File: src/rtl/instr_encoder.sv
// instr_encoder: packs MIPS R/I/J field sets into 32-bit words, tags each
// legal word with a running byte address and queues it in a small FIFO.
// Illegal field sets are accepted and dropped, and they raise a sticky err.
module instr_encoder #(
   parameter int                ADDR_W    = 32,
   parameter logic [ADDR_W-1:0] BASE_ADDR = '0,
   parameter int                DEPTH     = 4
) (
   input  logic                     clk,
   input  logic                     rst_n,
   input  logic                     in_valid,
   output logic                     in_ready,
   input  logic [1:0]               fmt,
   input  logic [5:0]               opcode,
   input  logic [4:0]               rs,
   input  logic [4:0]               rt,
   input  logic [4:0]               rd,
   input  logic [4:0]               shamt,
   input  logic [5:0]               funct,
   input  logic [15:0]              immediate,
   input  logic [25:0]              target,
   input  logic                     flush,
   output logic                     out_valid,
   input  logic                     out_ready,
   output logic [31:0]              out_instr,
   output logic [ADDR_W-1:0]        out_addr,
   output logic [$clog2(DEPTH):0]   count,
   output logic                     err
);

   localparam int PTR_W = $clog2(DEPTH);
   localparam int CNT_W = PTR_W + 1;

   logic [31:0]       mem_instr_q [DEPTH];
   logic [31:0]       mem_instr_d [DEPTH];
   logic [ADDR_W-1:0] mem_addr_q  [DEPTH];
   logic [ADDR_W-1:0] mem_addr_d  [DEPTH];
   logic [PTR_W-1:0]  wr_ptr_q, wr_ptr_d;
   logic [PTR_W-1:0]  rd_ptr_q, rd_ptr_d;
   logic [CNT_W-1:0]  count_q, count_d;
   logic [ADDR_W-1:0] addr_cnt_q, addr_cnt_d;
   logic              err_q, err_d;

   logic [31:0] word;
   logic        legal;
   logic        full;
   logic        accept;
   logic        push;
   logic        pop;

   // Field packing and legality check for the presented field set.
   always_comb begin
      word  = '0;
      legal = 1'b0;
      case (fmt)
         2'b00: begin
            word  = {6'b000000, rs, rt, rd, shamt, funct};
            legal = 1'b1;
         end
         2'b01: begin
            word  = {opcode, rs, rt, immediate};
            legal = (opcode != 6'b000000);
         end
         2'b10: begin
            word  = {opcode, target};
            legal = (opcode == 6'b000010) || (opcode == 6'b000011);
         end
         default: begin
            word  = '0;
            legal = 1'b0;
         end
      endcase
   end

   // Handshake decode; in_ready looks only at registered occupancy so a
   // same-cycle pop never opens a slot while full.
   always_comb begin
      full      = (count_q == CNT_W'(DEPTH));
      in_ready  = !full && !flush;
      accept    = in_valid && in_ready;
      push      = accept && legal;
      out_valid = (count_q != '0);
      pop       = out_valid && out_ready;
      out_instr = out_valid ? mem_instr_q[rd_ptr_q] : '0;
      out_addr  = out_valid ? mem_addr_q[rd_ptr_q] : '0;
      count     = count_q;
      err       = err_q;
   end

   // Next-state for FIFO storage, pointers, address counter and err; flush wins.
   always_comb begin
      mem_instr_d = mem_instr_q;
      mem_addr_d  = mem_addr_q;
      wr_ptr_d    = wr_ptr_q;
      rd_ptr_d    = rd_ptr_q;
      count_d     = count_q;
      addr_cnt_d  = addr_cnt_q;
      err_d       = err_q;
      if (flush) begin
         wr_ptr_d   = '0;
         rd_ptr_d   = '0;
         count_d    = '0;
         addr_cnt_d = BASE_ADDR;
         err_d      = 1'b0;
      end else begin
         if (push) begin
            mem_instr_d[wr_ptr_q] = word;
            mem_addr_d[wr_ptr_q]  = addr_cnt_q;
            wr_ptr_d              = wr_ptr_q + PTR_W'(1);
            addr_cnt_d            = addr_cnt_q + ADDR_W'(4);
         end
         if (accept && !legal) begin
            err_d = 1'b1;
         end
         if (pop) begin
            rd_ptr_d = rd_ptr_q + PTR_W'(1);
         end
         case ({push, pop})
            2'b10:   count_d = count_q + CNT_W'(1);
            2'b01:   count_d = count_q - CNT_W'(1);
            default: count_d = count_q;
         endcase
      end
   end

   // State registers; reset discards any buffered words.
   always_ff @(posedge clk or negedge rst_n) begin
      if (!rst_n) begin
         for (int i = 0; i < DEPTH; i++) begin
            mem_instr_q[i] <= '0;
            mem_addr_q[i]  <= '0;
         end
         wr_ptr_q   <= '0;
         rd_ptr_q   <= '0;
         count_q    <= '0;
         addr_cnt_q <= BASE_ADDR;
         err_q      <= 1'b0;
      end else begin
         mem_instr_q <= mem_instr_d;
         mem_addr_q  <= mem_addr_d;
         wr_ptr_q    <= wr_ptr_d;
         rd_ptr_q    <= rd_ptr_d;
         count_q     <= count_d;
         addr_cnt_q  <= addr_cnt_d;
         err_q       <= err_d;
      end
   end

endmodule
File: config.mk
export PLATFORM = asap7
export DESIGN_NAME = instr_encoder
export DESIGN_NICKNAME = d
export VERILOG_FILES = /design/src/rtl/instr_encoder.sv
export SDC_FILE = /design/constraint.sdc
export NUM_CORES = 1
export LEC_CHECK = 0
export ABC_CLOCK_PERIOD_IN_PS = 1370
export BUFFER_PORTS_ARGS = -buffer_cell BUFx2_ASAP7_75t_R
export CAP_MARGIN = 20
export CORE_MARGIN = 1.2
export CORE_UTILIZATION = 60
export CORNER = WC
export DETAILED_ROUTE_END_ITERATION = 12
export PLACE_DENSITY = 0.86
export REMOVE_ABC_BUFFERS = 1
export SETUP_SLACK_MARGIN = 15.0
export SLEW_MARGIN = 20
export SYNTH_ARGS = -nofsm -noshare
export SYNTH_HDL_FRONTEND = slang
export SYNTH_SLANG_ARGS = --single-unit
File: constraint.sdc
# times in ps, capacitances in fF
create_clock -name clk -period 1370 [get_ports clk]
set_input_delay 137 -clock clk [delete_from_list [all_inputs] [get_ports clk]]
set_output_delay 137 -clock clk [all_outputs]
set_load 1 [all_outputs]
* Word-level counts from Yosys, hierarchy flattened
Cells that the tools add are included.
** Storage, ports and cells
- Word-level logic and storage cells :: 73
- Bits of input ports :: 81
- Output and inout bits :: 70
- Register bits after elaboration :: 296
** Cells by class
- Eq/ne operators :: 7
- Muxes and demuxes :: 24
- Reductions and logical operators :: 18
- Bitwise gates (word level) :: 3
- Add/sub/neg operators :: 5
- $lt $le $gt $ge :: 3
** Operators by type and width (count)
- $mux W32 :: 9
- $bwmux W128 :: 2
- $bmux W32 S2 :: 2
- $pmux W32 S3 :: 1
- $demux W32 S2 :: 1
- $add A32 B3 Y32 const B :: 1
- $eq A6 B2 Y1 const B :: 2
- $mux W2 :: 4
- $ge A3 B3 Y1 const B :: 2
- $logic_and A1 B1 Y1 :: 6
- $not A2 Y3 :: 2
- $pmux W3 S2 :: 1
- $reduce_bool A2 Y1 :: 3
- $reduce_bool A3 Y1 :: 2
- $reduce_bool A6 Y1 :: 1
- $add A2 B1 Y2 const B :: 2
- $eq A2 B1 Y1 const B :: 2
- $eq A2 B2 Y1 const B :: 2
- $add A3 B1 Y3 const B :: 1
- $eq A3 B3 Y1 const B :: 1
- $logic_not A1 Y1 :: 3
- $lt A3 B1 Y1 const B :: 1
- $mux W3 :: 1
- $pmux W1 S3 :: 1
- other kinds (6) :: 7

* Logic depth before layout (Yosys ltp)
Gate-level depths: netlist (run 1).
- Word-level depth :: 8
- Mapped depth :: 10

* Worst setup path after synthesis (run 1)
OpenSTA, ideal clock, no wires.
- Path type :: input port to flip-flop
- Start :: input port opcode[5]
- End :: register addr_cnt_q[6]
- Data required time :: 1332.6 ps
- Setup slack :: 788.0 ps
- Buffers on the path :: 2
- Library setup time :: 37.4 ps
- Stages :: 8
- Arrival time :: 544.6 ps
- Cells stage by stage :: OR4x1 -> AND2x2 -> OR5x1 -> BUFx3 -> BUFx3 -> OR4x1 -> OA21x2 -> NOR3x1
** On the way
- Cells in the longest elaborated chain, start to end :: 5
- Elaborated cells between the ends (all ways) :: 7
- Those cells by class :: 2 x eq/ne; 1 x mux; 4 x reduce/logical
** Ends and longest elaborated chain
- start: declaration :: line 14 : input logic [5:0] opcode,
- $eq A6 B2 Y1 :: line 66 : legal = (opcode == 6'b000010) || (opcode == 6'b000011);
- $logic_or A1 B1 Y1 :: line 66
- $pmux W1 S3 (*) :: line 55 : case (fmt)
- $logic_and A1 B1 Y1 (*) :: line 81 : push = accept && legal;
- $reduce_bool A2 Y1 (no source line) (*)
- end signal: assignment :: line 144 : addr_cnt_q <= addr_cnt_d;
- end: declaration :: line 41 : logic [ADDR_W-1:0] addr_cnt_q, addr_cnt_d;
Every way passes the cells marked *; elsewhere a longest branch is shown, timed or not.
A chain may end at the register's enable or synchronous reset.

* Worst setup path in the final report (run 1)
- Start :: input port fmt[0]
- End :: register mem_addr_q[99] in the netlist's numbering
** On the way
- Cells in the longest elaborated chain, start to end :: 4
- Elaborated cells between the ends (all ways) :: 6
- Those cells by class :: 2 x eq/ne; 1 x mux; 3 x reduce/logical
** Ends and longest elaborated chain
- start: declaration :: line 13 : input logic [1:0] fmt,
- $eq A2 B2 Y1 (tied with other cells) :: line 55
- $pmux W1 S3 (*) :: line 55
- $logic_and A1 B1 Y1 (*) :: line 81
- $reduce_and A2 Y1 (no source line) (*)
- end signal: assignment :: line 140 : mem_addr_q <= mem_addr_d;
- end: declaration :: line 36 : logic [ADDR_W-1:0] mem_addr_q [DEPTH];
Marked as above.

==> results.md, run 1 <==
- Worst setup SP type: primary input
- Clk slew on worst S/H paths: between 20 and 25 ps
- Vias: around 16000
- Yosys warning total: 1
- Gr ovfl total: 0
- Leading area contributor after synthesis: DFFASRHQNx1
- M4 wire len: 578 um
- Routability cong.: 0.537
- Vias in the first global route: ~15000
- N_diodes: 0
- Yosys reg bits: about 290
- Layout cell share with drive strength beyond 1: 0.378
- Max-slew headroom: 0.198
- Post-layout util: 0.696
- Main flop type after synthesis: DFFASRHQNx1
- ANT nets after route: 0
- CTS root buf: BUFx4
- Crit path DAT: 863 ps
- Yosys cell types: 31
- Layout area overhead: 13.5%
- Clock Skews: 10.3 ps
- Fin Hold WS: approximately 16 ps
- GRT Total Usage: 0.113
- Resize count post-CTS: 0
- H-tree depth: 2
- Crit path max fanout: between 50 and 60
- CTS Sinks: 286
- Drt wl/cell: around 2.1 um
- P per Cell Area: between 1500 and 2000 mW/mm^2
- Worst slack at placement: 465 ps
- Clock Path Buffers: 3
- Leak pwr: between 2000 and 3000 nW
- DIE WIDTH: approximately 22 um
- Worst Setup Slack, final: slightly above 600 ps
- First-pass GRT wire length: roughly 7.3 mm
- WS Path Type: in -> reg
- M3 WL: between 2 and 2.5 mm
- Die Area: around 480 sq um
- Syn_area_per_cell: 0.144 sq um
- Row Count: 71
- Post-Syn Area: between 200 and 250 sq um
- Slowest stage delay, CP: approximately 130 ps
- Core area: about 370 sq um
- # nets final: a little over 2000
- Run status: finished clean
- Crit path max-delay cell type: INVx1
- I/O Pins: ~150
- CP required: approximately 1500 ps
- Post-synth ARST share: 1.00
- CP Capture Type: flop
- Worst skew pair latency: around 140 ps
- Final hold violation count: 0
- CTS Buf Count: 36
- Fin crit share: 0.558
- Effective utilization at floorplan: 0.613
- Tightest Hold Check Type: in -> async
- Cells after Synth: about 1600
- Top-count cell post-synth: DFFASRHQNx1
- Fin crit period: ~760 ps
- Peak supply drop: ~830 uV
- DP HPWL: between 2 and 3 mm
- Post-CTS Setup Inserts: 0
- Die Y: approximately 22 um
- Largest net degree at the start of global routing: 91
- CTS Hold Bufs: 0
- Fmax: about 1300 MHz
- Via/cell ratio: about 7.4
- Slew Limit Fails: 0
- Placement-stage cell area: roughly 250 sq um
- Final Cell Area: roughly 260 sq um
- Critical path cell sequence: BUFx2 -> INVx1 -> NOR3x1 -> OR5x1 -> BUFx2 -> OR3x1 -> BUFx5 -> NAND2x1 -> OA21x2
- Actual slew at the worst max-slew pin: ~260 ps
- DRT M2 WL: between 1.5 and 2 mm
- Detailed Route Iter0 Violations: about 400
- Synth top area share: 0.473
- # port buffers: roughly 150
- Max_cap viols: 0
- 1st-pass router iterations: 6
- Drt total wl: roughly 4.5 mm
- Largest cells by area after synthesis: DFFASRHQNx1 47%, NAND2x1 9.4%, OA21x2 8.2%, AND2x2 6.5%, OA211x2 6.3%
- Synth top cells by count: 286 x DFFASRHQNx1, 245 x NAND2x1, 183 x OA21x2, 169 x AND2x2, 139 x INVx1
- Pwr Total: between 400 and 500 uW
- Remaining DRCs: 0
- Most frequent CP cell: BUFx2
- Final setup vio count: 0
- CTS tree: done
- Sequential-to-total area share from yosys stat: 0.473
- RSZ-0062 raised after global routing: no
-- layer usage --
metal / GRT usage / vias to the layer above / part of all wire
M7: 0 / - / 0
M3: 0.237 / 1160 / 0.51
M6: 0 / 0 / 0
M1: - / 5732 / -
M5: 0.0195 / 0 / 0.026
M2: 0.274 / 8781 / 0.33
M4: 0.0241 / 130 / 0.13
-- area by class of cell --
| type | instances | area (sq um) |
|---|---|---|
| sequential | 286 | 108 |
| tie | 288 | 12.6 |
| fill | 1810 | 114 |
| tap | 142 | 4.14 |
| clock inverter | 1 | 0.0729 |
| clock buffer | 57 | 8.28 |
| multi-input combinational | 1029 | 104 |
| inverter | 140 | 6.17 |
| timing repair buffer | 184 | 16.2 |
-- power breakdown --
group          internal, mW  switching [mW]  leakage (nW)  total (mW)
combinational        0.0643          0.0582          2040       0.125
clock                0.0873          0.0658           150       0.153
sequential            0.183          0.0164           659       0.200
total                 0.335           0.140          2840       0.478
-- cell families after synthesis --
kind of cell	after synthesis	share of synthesized area
flops	286	0.473
xor+xnor	27	0.0190
compound gates	496	0.239
other cells	2	0.000382
simple gates	506	0.197
buf+inv	279	0.0721
-- critical path: cells and delay by family --
kind	cells	cell delay, ps
AOI/OAI and AO/OA	1	40
buffers and inverters	4	367
and+or+nand+nor	4	256
-- path summary, 6_finish.rpt --
check,to,from,slack (ps),depth (start not counted)
max,mem_addr_q[99],fmt[0],605,9
min,mem_instr_q[43],rst_n,16,1
max reg2reg,mem_addr_q[99],count[0],631,8
min reg2reg,mem_addr_q[59],mem_addr_q[59],84,1
max in group asynchronous,mem_addr_q[94],rst_n,967,3
min in group clk,addr_cnt_q[6],flush,37,2
-- stage by stage --
step / std cells / TNS [ps]
3_5_place_dp: 2055 / 0
5_1_grt: 2127 / 0
4_1_cts: 2113 / 0
6_report: 2127 / 0
2_1_floorplan: 1743 / -23329
3_3_place_gp: 2055 / 0
-- sequential cells by signal, indices dropped and copies added, names as in the netlist --
name         count
mem_addr_q     120
wr_ptr_q         2
err              1
rd_ptr_q         2
count            3
addr_cnt_q      30
mem_instr_q    128
-- cell usage in the layout (no fill, tap or decap), types with 3 or more instances in the layout --
cell	instances
AO21x1	46
BUFx8	40
INVx1	138
OA21x2	183
BUFx16f	3
BUFx5	9
NOR2x1	20
BUFx3	6
BUFx6f	3
OA211x2	124
OR4x1	17
OR2x2	4
NAND2x1	245
OR3x1	20
TIEHIx1	286
AOI22x1	26
AOI21x1	109
AND3x1	14
DFFASRHQNx1	286
XNOR2x2	5
AND2x2	169
XOR2x2	21
OAI21x1	6
BUFx2	167
BUFx4	5
OR5x1	11
Note: power is estimated with default switching activity, not from simulation.
==> run 2, diff against run 1 <==
--- a/config.mk
+++ b/config.mk
@@ -5,14 +5,15 @@
 export SDC_FILE = /design/constraint.sdc
 export NUM_CORES = 1
 export LEC_CHECK = 0
-export ABC_CLOCK_PERIOD_IN_PS = 1370
+export ABC_AREA = 1
+export ABC_CLOCK_PERIOD_IN_PS = 615
 export BUFFER_PORTS_ARGS = -buffer_cell BUFx2_ASAP7_75t_R
 export CAP_MARGIN = 20
 export CORE_MARGIN = 1.2
-export CORE_UTILIZATION = 60
+export CORE_UTILIZATION = 55
 export CORNER = WC
 export DETAILED_ROUTE_END_ITERATION = 12
-export PLACE_DENSITY = 0.86
+export PLACE_DENSITY = 0.83
 export REMOVE_ABC_BUFFERS = 1
 export SETUP_SLACK_MARGIN = 15.0
 export SLEW_MARGIN = 20
==> constraint.sdc (replaced) <==
# times in ps, capacitances in fF
create_clock -name clk -period 615 [get_ports clk]
set_input_delay 61.5 -clock clk [delete_from_list [all_inputs] [get_ports clk]]
set_output_delay 61.5 -clock clk [all_outputs]
set_load 1 [all_outputs]
==> run 2 against run 1 <==
Sequential cell count unchanged. Total power rose to 3.2 times the previous value. Area after synthesis is 3.4% lower. Global-route usage increased by 0.20 points. Combinational power increased to 4.4 times the previous value. Register-to-register slack got worse by 550 ps. Wire length increased by 8.2%. Final cell count did not move. Critical path type is now reg -> out. Critical endpoint is now out_addr[19].
==> results.md, run 2 <==
- Run status: finished clean (unchanged)
- Actual slew at the worst max-slew pin: 260 ps (was 257 ps)
- Crit path DAT: 518 ps (was 863 ps)
- First-pass GRT wire length: 7.75 mm (was 7.34 mm)
- Layout cell share with drive strength beyond 1: 0.239 (was 0.378)
- DRT M2 WL: 1.61 mm (was 1.52 mm)
- CTS root buf: BUFx4 (unchanged)
- Synth top cells by count: 403 x AO21x1, 286 x DFFASRHQNx1, 283 x NOR2x1, 120 x AO21x2, 75 x AOI21x1 (was 286 x DFFASRHQNx1, 245 x NAND2x1, 183 x OA21x2, 169 x AND2x2, 139 x INVx1)
- Drt wl/cell: 2.31 um (was 2.14 um)
- Clock Skews: 11.9 ps (was 10.3 ps)
- Comb pwr share: 0.365 (was 0.261)
- Yosys warning total: 1 (unchanged)
- Die Area: 505 sq um (was 481 sq um)
- Placed cells: 2009 (was 2055)
- DP HPWL: 3.01 mm (was 2.90 mm)
- Via/cell ratio: 7.52 (was 7.43)
- Worst Setup Slack, final: 35.4 ps (was 605 ps)
- Gr ovfl total: 0 (unchanged)
- Commonest non-fill, non-tap cell in the layout: AO21x1
- R2R cell count: 8 (unchanged)
- Largest net degree at the start of global routing: 101 (was 91)
- Setup crit end: out_addr[19] (was mem_addr_q[99])
- Worst setup SP type: flop (was primary input)
- ANT nets after route: 0 (unchanged)
- Largest cells by area after synthesis: DFFASRHQNx1 49%, AO21x1 16%, NOR2x1 11%, AO21x2 5.5%, AOI21x1 4.0% (was DFFASRHQNx1 47%, NAND2x1 9.4%, OA21x2 8.2%, AND2x2 6.5%, OA211x2 6.3%)
- Routability cong.: 0.560 (was 0.537)
- CP required: 554 ps (was 1468 ps)
- Yosys cell types: 32 (was 31)
- Peak supply drop: 2450 uV (was 830 uV)
- GRT Total Usage: 0.116 (was 0.113)
- H-tree depth: 2 (unchanged)
- # port buffers: 148 (unchanged)
- Leading cell types in the layout, fill and taps excluded: 403 x AO21x1, 286 x DFFASRHQNx1, 286 x TIEHIx1 (was 286 x DFFASRHQNx1, 286 x TIEHIx1, 245 x NAND2x1)
- CTS Buf Count: 37 (was 36)
- Worst skew pair latency: 141 ps (was 136 ps)
- CP Capture Type: output port (was flop)
- RSZ-0062 raised after global routing: yes (was no)
- Main flop type after synthesis: DFFASRHQNx1 (unchanged)
- Layout area overhead: 15.7% (was 13.5%)
- CTS Sinks: 286 (unchanged)
- M3 WL: 2.52 mm (was 2.33 mm)
- Switching Share: 0.327 (was 0.294)
- Vias in the first global route: 14918 (was 14608)
- DIE WIDTH: 22.5 um (was 21.9 um)
- Clk slew on worst S/H paths: 22 ps (about the same)
- Crit Reg-Reg Startpoint: count[0] (unchanged)
- Cell Int Power: 1.02 mW (was 335 uW)
- Final hold violation count: 0 (unchanged)
- Finished Layout Cells: 2127 (unchanged)
- Final setup vio count: 0 (unchanged)
- Leak pwr: 2550 nW (was 2840 nW)
- Syn_area_per_cell: 0.147 sq um (was 0.144 sq um)
- Worst slack at placement: 102 ps (was 465 ps)
- N_diodes: 0 (unchanged)
- Crit path max fanout: 16 (was 55)
- Die Y: 22.5 um (was 21.9 um)
- 1st-pass router iterations: 4 (was 6)
- Post-Syn Area: 221 sq um (was 229 sq um)
- Core area: 394 sq um (was 374 sq um)
- # nets final: 2038 (was 2046)
- FF-to-FF setup slack: 81 ps (was 631 ps)
- Vias: 15988 (was 15803)
- Remaining DRCs: 0 (unchanged)
- Max_cap viols: 0 (unchanged)
- Post-layout util: 0.651 (was 0.696)
- Max Used Layer: M6 (was M5)
- Drt total wl: 4.92 mm (was 4.55 mm)
- Synth top area share: 0.490 (was 0.473)
- Slew Limit Fails: 0 (unchanged)
- Fmax: ~1700 MHz
- Part of the power in registers: 0.378 (was 0.419)
- I/O Pins: 151 (unchanged)
- P per Cell Area: 5930 mW/mm^2 (was 1840 mW/mm^2)
- CTS tree: done (unchanged)
- R2r endpoint: mem_instr_q[89] (was mem_addr_q[99])
- Leading area contributor after synthesis: DFFASRHQNx1 (unchanged)
- Post-synth ARST share: 1.00 (unchanged)
- WS Path Type: reg -> out (was in -> reg)
- Fin Hold WS: 9.01 ps (was 16.1 ps)
- Clock Path Buffers: 3 (unchanged)
- Cells after Synth: 1509 (was 1596)
- Yosys reg bits: 286 (unchanged)
- Largest registers: mem_instr_q: 128 flops, mem_addr_q: 120 flops, addr_cnt_q: 30 flops (unchanged)
- P_sw: 496 uW (was 140 uW)
- Effective utilization at floorplan: 0.562 (was 0.613)
- Clk pwr share: 0.257 (was 0.320)
- Detailed Route Iter0 Violations: 351 (was 408)
- Max-slew headroom: 0.187 (was 0.198)
- Biggest register: mem_instr_q (unchanged)
- Filler cells: 1981 (was 1810)
- Tightest Hold Check Type: in -> reg (was in -> async)
- Row Count: 73 (was 71)
- Sequential-to-total area share from yosys stat: 0.490 (was 0.473)
- Max FFs per register: 128 (unchanged)
- Fin crit share: 0.942
- Fin crit period: a little under 600 ps
- CP startpoint: rd_ptr_q[1] (was fmt[0])
- M4 wire len: 657 um (was 578 um)
- Top-count cell post-synth: AO21x1 (was DFFASRHQNx1)
==> run 2: cell types whose count changed in the layout (fill, tap and decap cells not counted), sizes merged, moves of 26 or more <==
cell	before	now
AO21	46	523
AND2	170	18
AOI21	109	75
OA21	183	17
NOR2	20	289
BUF	241	297
INV	141	59
AO22	0	26
NAND2	245	37
OA211	124	1
==> run 2: worst max-delay path, cell delays in order, from the launching register on <==
cell and delay (ps):
DFFASRHQNx1 122, INVx5 48, BUFx2 65, AO21x1 44, AO21x1 39, AOI21x1 21, BUFx2 36
==> run 2: how the worst min path moves through the flow <==
stage | slack [ps] | startpoint | endpoint | cells after the start
2_1_floorplan | 33 | rst_n | addr_cnt_q[10] | 0
3_3_place_gp | 83 | addr_cnt_q[30] | addr_cnt_q[30] | 1
3_5_place_dp | 84 | addr_cnt_q[30] | addr_cnt_q[30] | 1
4_1_cts | 0.3 | in_valid | wr_ptr_q[0] | 5
5_1_grt | 1 | opcode[5] | mem_instr_q[31] | 4
6_report | 9 | fmt[0] | err | 4
==> run 2: logic make-up after synthesis <==
| logic type | count (synthesis) | synth area share |
|---|---|---|
| other cells | 2 | 0.000395 |
| flops | 286 | 0.490 |
| buf+inv | 171 | 0.0618 |
| compound gates | 667 | 0.292 |
| simple gates | 383 | 0.156 |
==> run 2: timing repair <==
action,CTS,global route
cloned,1,1
pin swaps,0,0
hold endpoints to repair,195,19
setup buffers,2,0
endpoints found under the setup margin,52,8
hold buffers,48,3
==> run 2: power groups by stage <==
stage / Clock [mW] / Sequential (mW) / Combinational [mW]
3_5_place_dp: 0 / 0.580 / 0.544
2_1_floorplan: 0 / 0.585 / 0.432
4_1_cts: 0.391 / 0.573 / 0.555
5_1_grt: 0.407 / 0.580 / 0.583
6_report: 0.390 / 0.574 / 0.554
3_3_place_gp: 0 / 0.578 / 0.538
==> run 2: layout make-up <==
cell class | instances | area, sq um | area share
repair buffers | 236 | 18.7 | 0.0732
tie cells | 288 | 12.6 | 0.0492
multi-input cells | 1050 | 99.2 | 0.387
flip-flops and latches | 286 | 108 | 0.423
repair inverters | 2 | 0.146 | 0.000569
well taps | 146 | 4.26 | 0.0166
inverters | 56 | 2.65 | 0.0104
clock buffers | 61 | 9.75 | 0.0381
clock inverters | 2 | 0.423 | 0.00165
==> run 2: metrics by stage <==
step	setup TNS (ps)	instance area (sq um)	total power, mW
3_3_place_gp	0	242	1.12
5_1_grt	0	256	1.57
2_1_floorplan	-95173	223	1.02
3_5_place_dp	0	242	1.12
4_1_cts	0	256	1.52
6_report	0	256	1.52
==> run 2: layer usage <==
layer  vias to the layer above  GRT usage
M1                        5725          -
M2                        8836      0.272
M3                        1290      0.246
M4                         135     0.0245
M5                           2     0.0207
M6                           0          0
M7                           -          0
==> run 3, diff against run 2 <==
--- a/config.mk
+++ b/config.mk
@@ -13,8 +13,8 @@
 export CORE_UTILIZATION = 55
 export CORNER = WC
 export DETAILED_ROUTE_END_ITERATION = 12
+export HOLD_SLACK_MARGIN = 10.0
 export PLACE_DENSITY = 0.83
-export REMOVE_ABC_BUFFERS = 1
 export SETUP_SLACK_MARGIN = 15.0
 export SLEW_MARGIN = 20
 export SYNTH_ARGS = -nofsm -noshare
==> constraint.sdc (replaced) <==
# times in ps, capacitances in fF
create_clock -name clk -period 615 [get_ports clk]
set_input_delay 123 -clock clk [delete_from_list [all_inputs] [get_ports clk]]
set_output_delay 123 -clock clk [all_outputs]
set_load 1 [all_outputs]
==> run 3 against run 2 <==
Via count increased by 0.53%. Clock power decreased by 10%. Non-clock buffer count decreased by 27. Combinational power increased by 7.9%. Critical path depth unchanged. Sequential cell count unchanged. Final cell count decreased by 1.3%. Cell area about the same. Worst setup slack got worse by 13 ps. Clock skew increased by 0.86 ps. Largest cell class unchanged. Largest power group is now combinational logic.
==> results.md, run 3 (synthesis gave the netlist of run 2 again) <==
- Run status: finished clean (unchanged)
- Actual slew at the worst max-slew pin: 197 ps (was 260 ps)
- Routability cong.: 0.565 (was 0.560)
- Die Area: 505 sq um (unchanged)
- Fin Hold WS: 21.3 ps (was 9.01 ps)
- Worst skew pair latency: 141 ps (about the same)
- N_diodes: 0 (unchanged)
- Detailed Route Iter0 Violations: 450 (was 351)
- Worst Setup Slack, final: 22.5 ps (was 35.4 ps)
- Cell class contributing the biggest share of worst-path delay: buffers and inverters (unchanged)
- Critical path cell sequence: BUFx6f -> BUFx6f -> BUFx16f -> AO21x1 -> AOI21x1 -> BUFx3 (was INVx5 -> BUFx2 -> AO21x1 -> AO21x1 -> AOI21x1 -> BUFx2)
- CTS tree: done (unchanged)
- Final hold violation count: 0 (unchanged)
- Peak supply drop: 1870 uV (was 2450 uV)
- Slowest stage delay, CP: 92 ps (was 122 ps)
- ANT nets after route: 0 (unchanged)
- Worst setup SP type: flop (unchanged)
- # nets final: 2013 (was 2038)
- Finished Layout Cells: 2100 (was 2127)
- Layout cell share with drive strength beyond 1: 0.229 (was 0.239)
- RSZ-0062 raised after global routing: yes (unchanged)
- Die Y: 22.5 um (unchanged)
- WS Path Type: reg -> out (unchanged)
- Slew Limit Fails: 0 (unchanged)
- Setup TNS: 0 ps (unchanged)
- First-pass GRT wire length: 7.75 mm (about the same)
- Commonest non-fill, non-tap cell in the layout: AO21x1 (unchanged)
- Fin crit share: 0.963 (was 0.942)
- CTS root buf: BUFx4 (unchanged)
- Max_cap viols: 0 (unchanged)
- Crit path DAT: 470 ps (was 518 ps)
- CTS Sinks: 286 (unchanged)
- Largest net degree at the start of global routing: 81 (was 101)
- Biggest register: mem_instr_q (unchanged)
- Leading cell types in the layout, fill and taps excluded: 403 x AO21x1, 286 x DFFASRHQNx1, 286 x TIEHIx1 (unchanged)
- CP required: 492 ps (was 554 ps)
- Core area: 394 sq um (unchanged)
- Placement-stage cell area: 242 sq um (about the same)
- CTS Buf Count: 36 (was 37)
- Remaining DRCs: 0 (unchanged)
- Crit path max-delay cell type: DFFASRHQNx1 (unchanged)
- 1st-pass router iterations: 4 (unchanged)
- # port buffers: 148 (unchanged)
- Largest registers: mem_instr_q: 128 flops, mem_addr_q: 120 flops, addr_cnt_q: 30 flops (unchanged)
- Vias in the first global route: 14672 (was 14918)
- Fmax: 1690 MHz (was 1730 MHz)
- Clock Path Buffers: 3 (unchanged)
- Clock Skews: 12.7 ps (was 11.9 ps)
- Leak pwr: 2650 nW (was 2550 nW)
- Filler cells: 1967 (was 1981)
- I/O Pins: 151 (unchanged)
- Clk slew on worst S/H paths: 23 ps (was 22 ps)
- Via/cell ratio: 7.65 (was 7.52)
- Final Cell Area: 256 sq um (about the same)
- M4 wire len: 793 um (was 657 um)
- Most frequent CP cell: BUFx6f
- DRT M2 WL: 1.60 mm (was 1.61 mm)
- Vias: 16072 (was 15988)
- H-tree depth: 2 (unchanged)
- GRT Total Usage: 0.117 (was 0.116)
- Worst slack at placement: 66.1 ps (was 102 ps)
- Max-slew headroom: 0.385 (was 0.187)
- Pwr Total: 1.52 mW (about the same)
- Tightest Hold Check Type: in -> async (was in -> reg)
- Effective utilization at floorplan: 0.562 (unchanged)
- Post-layout util: 0.651 (about the same)
- P per Cell Area: 5950 mW/mm^2 (was 5930 mW/mm^2)
- Final setup vio count: 0 (unchanged)
- Drt wl/cell: 2.42 um (was 2.31 um)
- DIE WIDTH: 22.5 um (unchanged)
- Gr ovfl total: 0 (unchanged)
- Layout area overhead: 15.7% (about the same)
- Placed cells: 2015 (was 2009)
- Drt total wl: 5.08 mm (was 4.92 mm)
- Row Count: 73 (unchanged)
- Max FFs per register: 128 (unchanged)
- DP HPWL: 3.07 mm (was 3.01 mm)
- CP Capture Type: output port (unchanged)
- FF-to-FF setup slack: 80 ps (was 81 ps)
- Buffers & Inverters on Critical Path: 4 (was 3)
- M3 WL: 2.53 mm (was 2.52 mm)
- Crit path max fanout: 32 (was 16)
- Fin crit period: 593 ps (was 580 ps)
-- run 3: cell count changes in the layout (fill, tap and decap cells not counted), sizes merged --
cell     previous run  this run
CKINVDC             1         0
INV                59        63
BUF               297       267
-- run 3: power breakdown --
group | switching (mW) | leakage, nW | internal [mW]
Sequential | 0.0683 | 714 | 0.505
Clock | 0.150 | 157 | 0.201
Combinational | 0.287 | 1780 | 0.309
Total | 0.505 | 2650 | 1.02
-- run 3: metal layers --
layer / track usage / share of wire
M7: 0 / 0
M6: 0 / 0
M5: 0.0243 / 0.030
M4: 0.0280 / 0.16
M3: 0.243 / 0.50
M2: 0.276 / 0.32
-- run 3: final timing paths --
path                           startpoint         endpoint  cells after the start
setup / recovery              rd_ptr_q[0]      out_addr[7]                      6
hold / removal                      rst_n  mem_instr_q[73]                      2
setup reg to reg                 count[1]  mem_addr_q[125]                      8
hold reg to reg            addr_cnt_q[30]   addr_cnt_q[30]                      1
max in group asynchronous           rst_n   mem_addr_q[88]                      3
min in group clk                opcode[5]  mem_instr_q[31]                      3
-- run 3: worst reg2reg max path, stage by stage (launching register included) --
cell and delay, ps:
DFFASRHQNx1 115, AND2x4 50, AOI21x1 32, NAND2x1 26, AOI21x1 34, NAND2x2 32
NOR2x2 78, BUFx6f 80, AO21x2 57
-- run 3: area by class of cell --
class,instances,area [sq um],share of cell area
Clock buffer,58,8.51,0.0332
Tie cell,288,12.6,0.0492
Timing Repair Buffer,209,19.9,0.0777
Sequential cell,286,108,0.423
Clock inverter,2,0.146,0.000569
Timing Repair inverter,5,0.481,0.00188
Multi-Input combinational cell,1050,99.2,0.387
Tap cell,146,4.26,0.0166
Inverter,56,2.68,0.0105
-- run 3: what timing repair did --
item | CTS | global route
hold endpoints to repair | 15 | 0
resized for setup | 41 | 58
setup buffers | 7 | 5
endpoints found under the setup margin | 63 | 62
hold buffers | 1 | 0
pin swaps | 0 | 17
gates cloned | 5 | 7
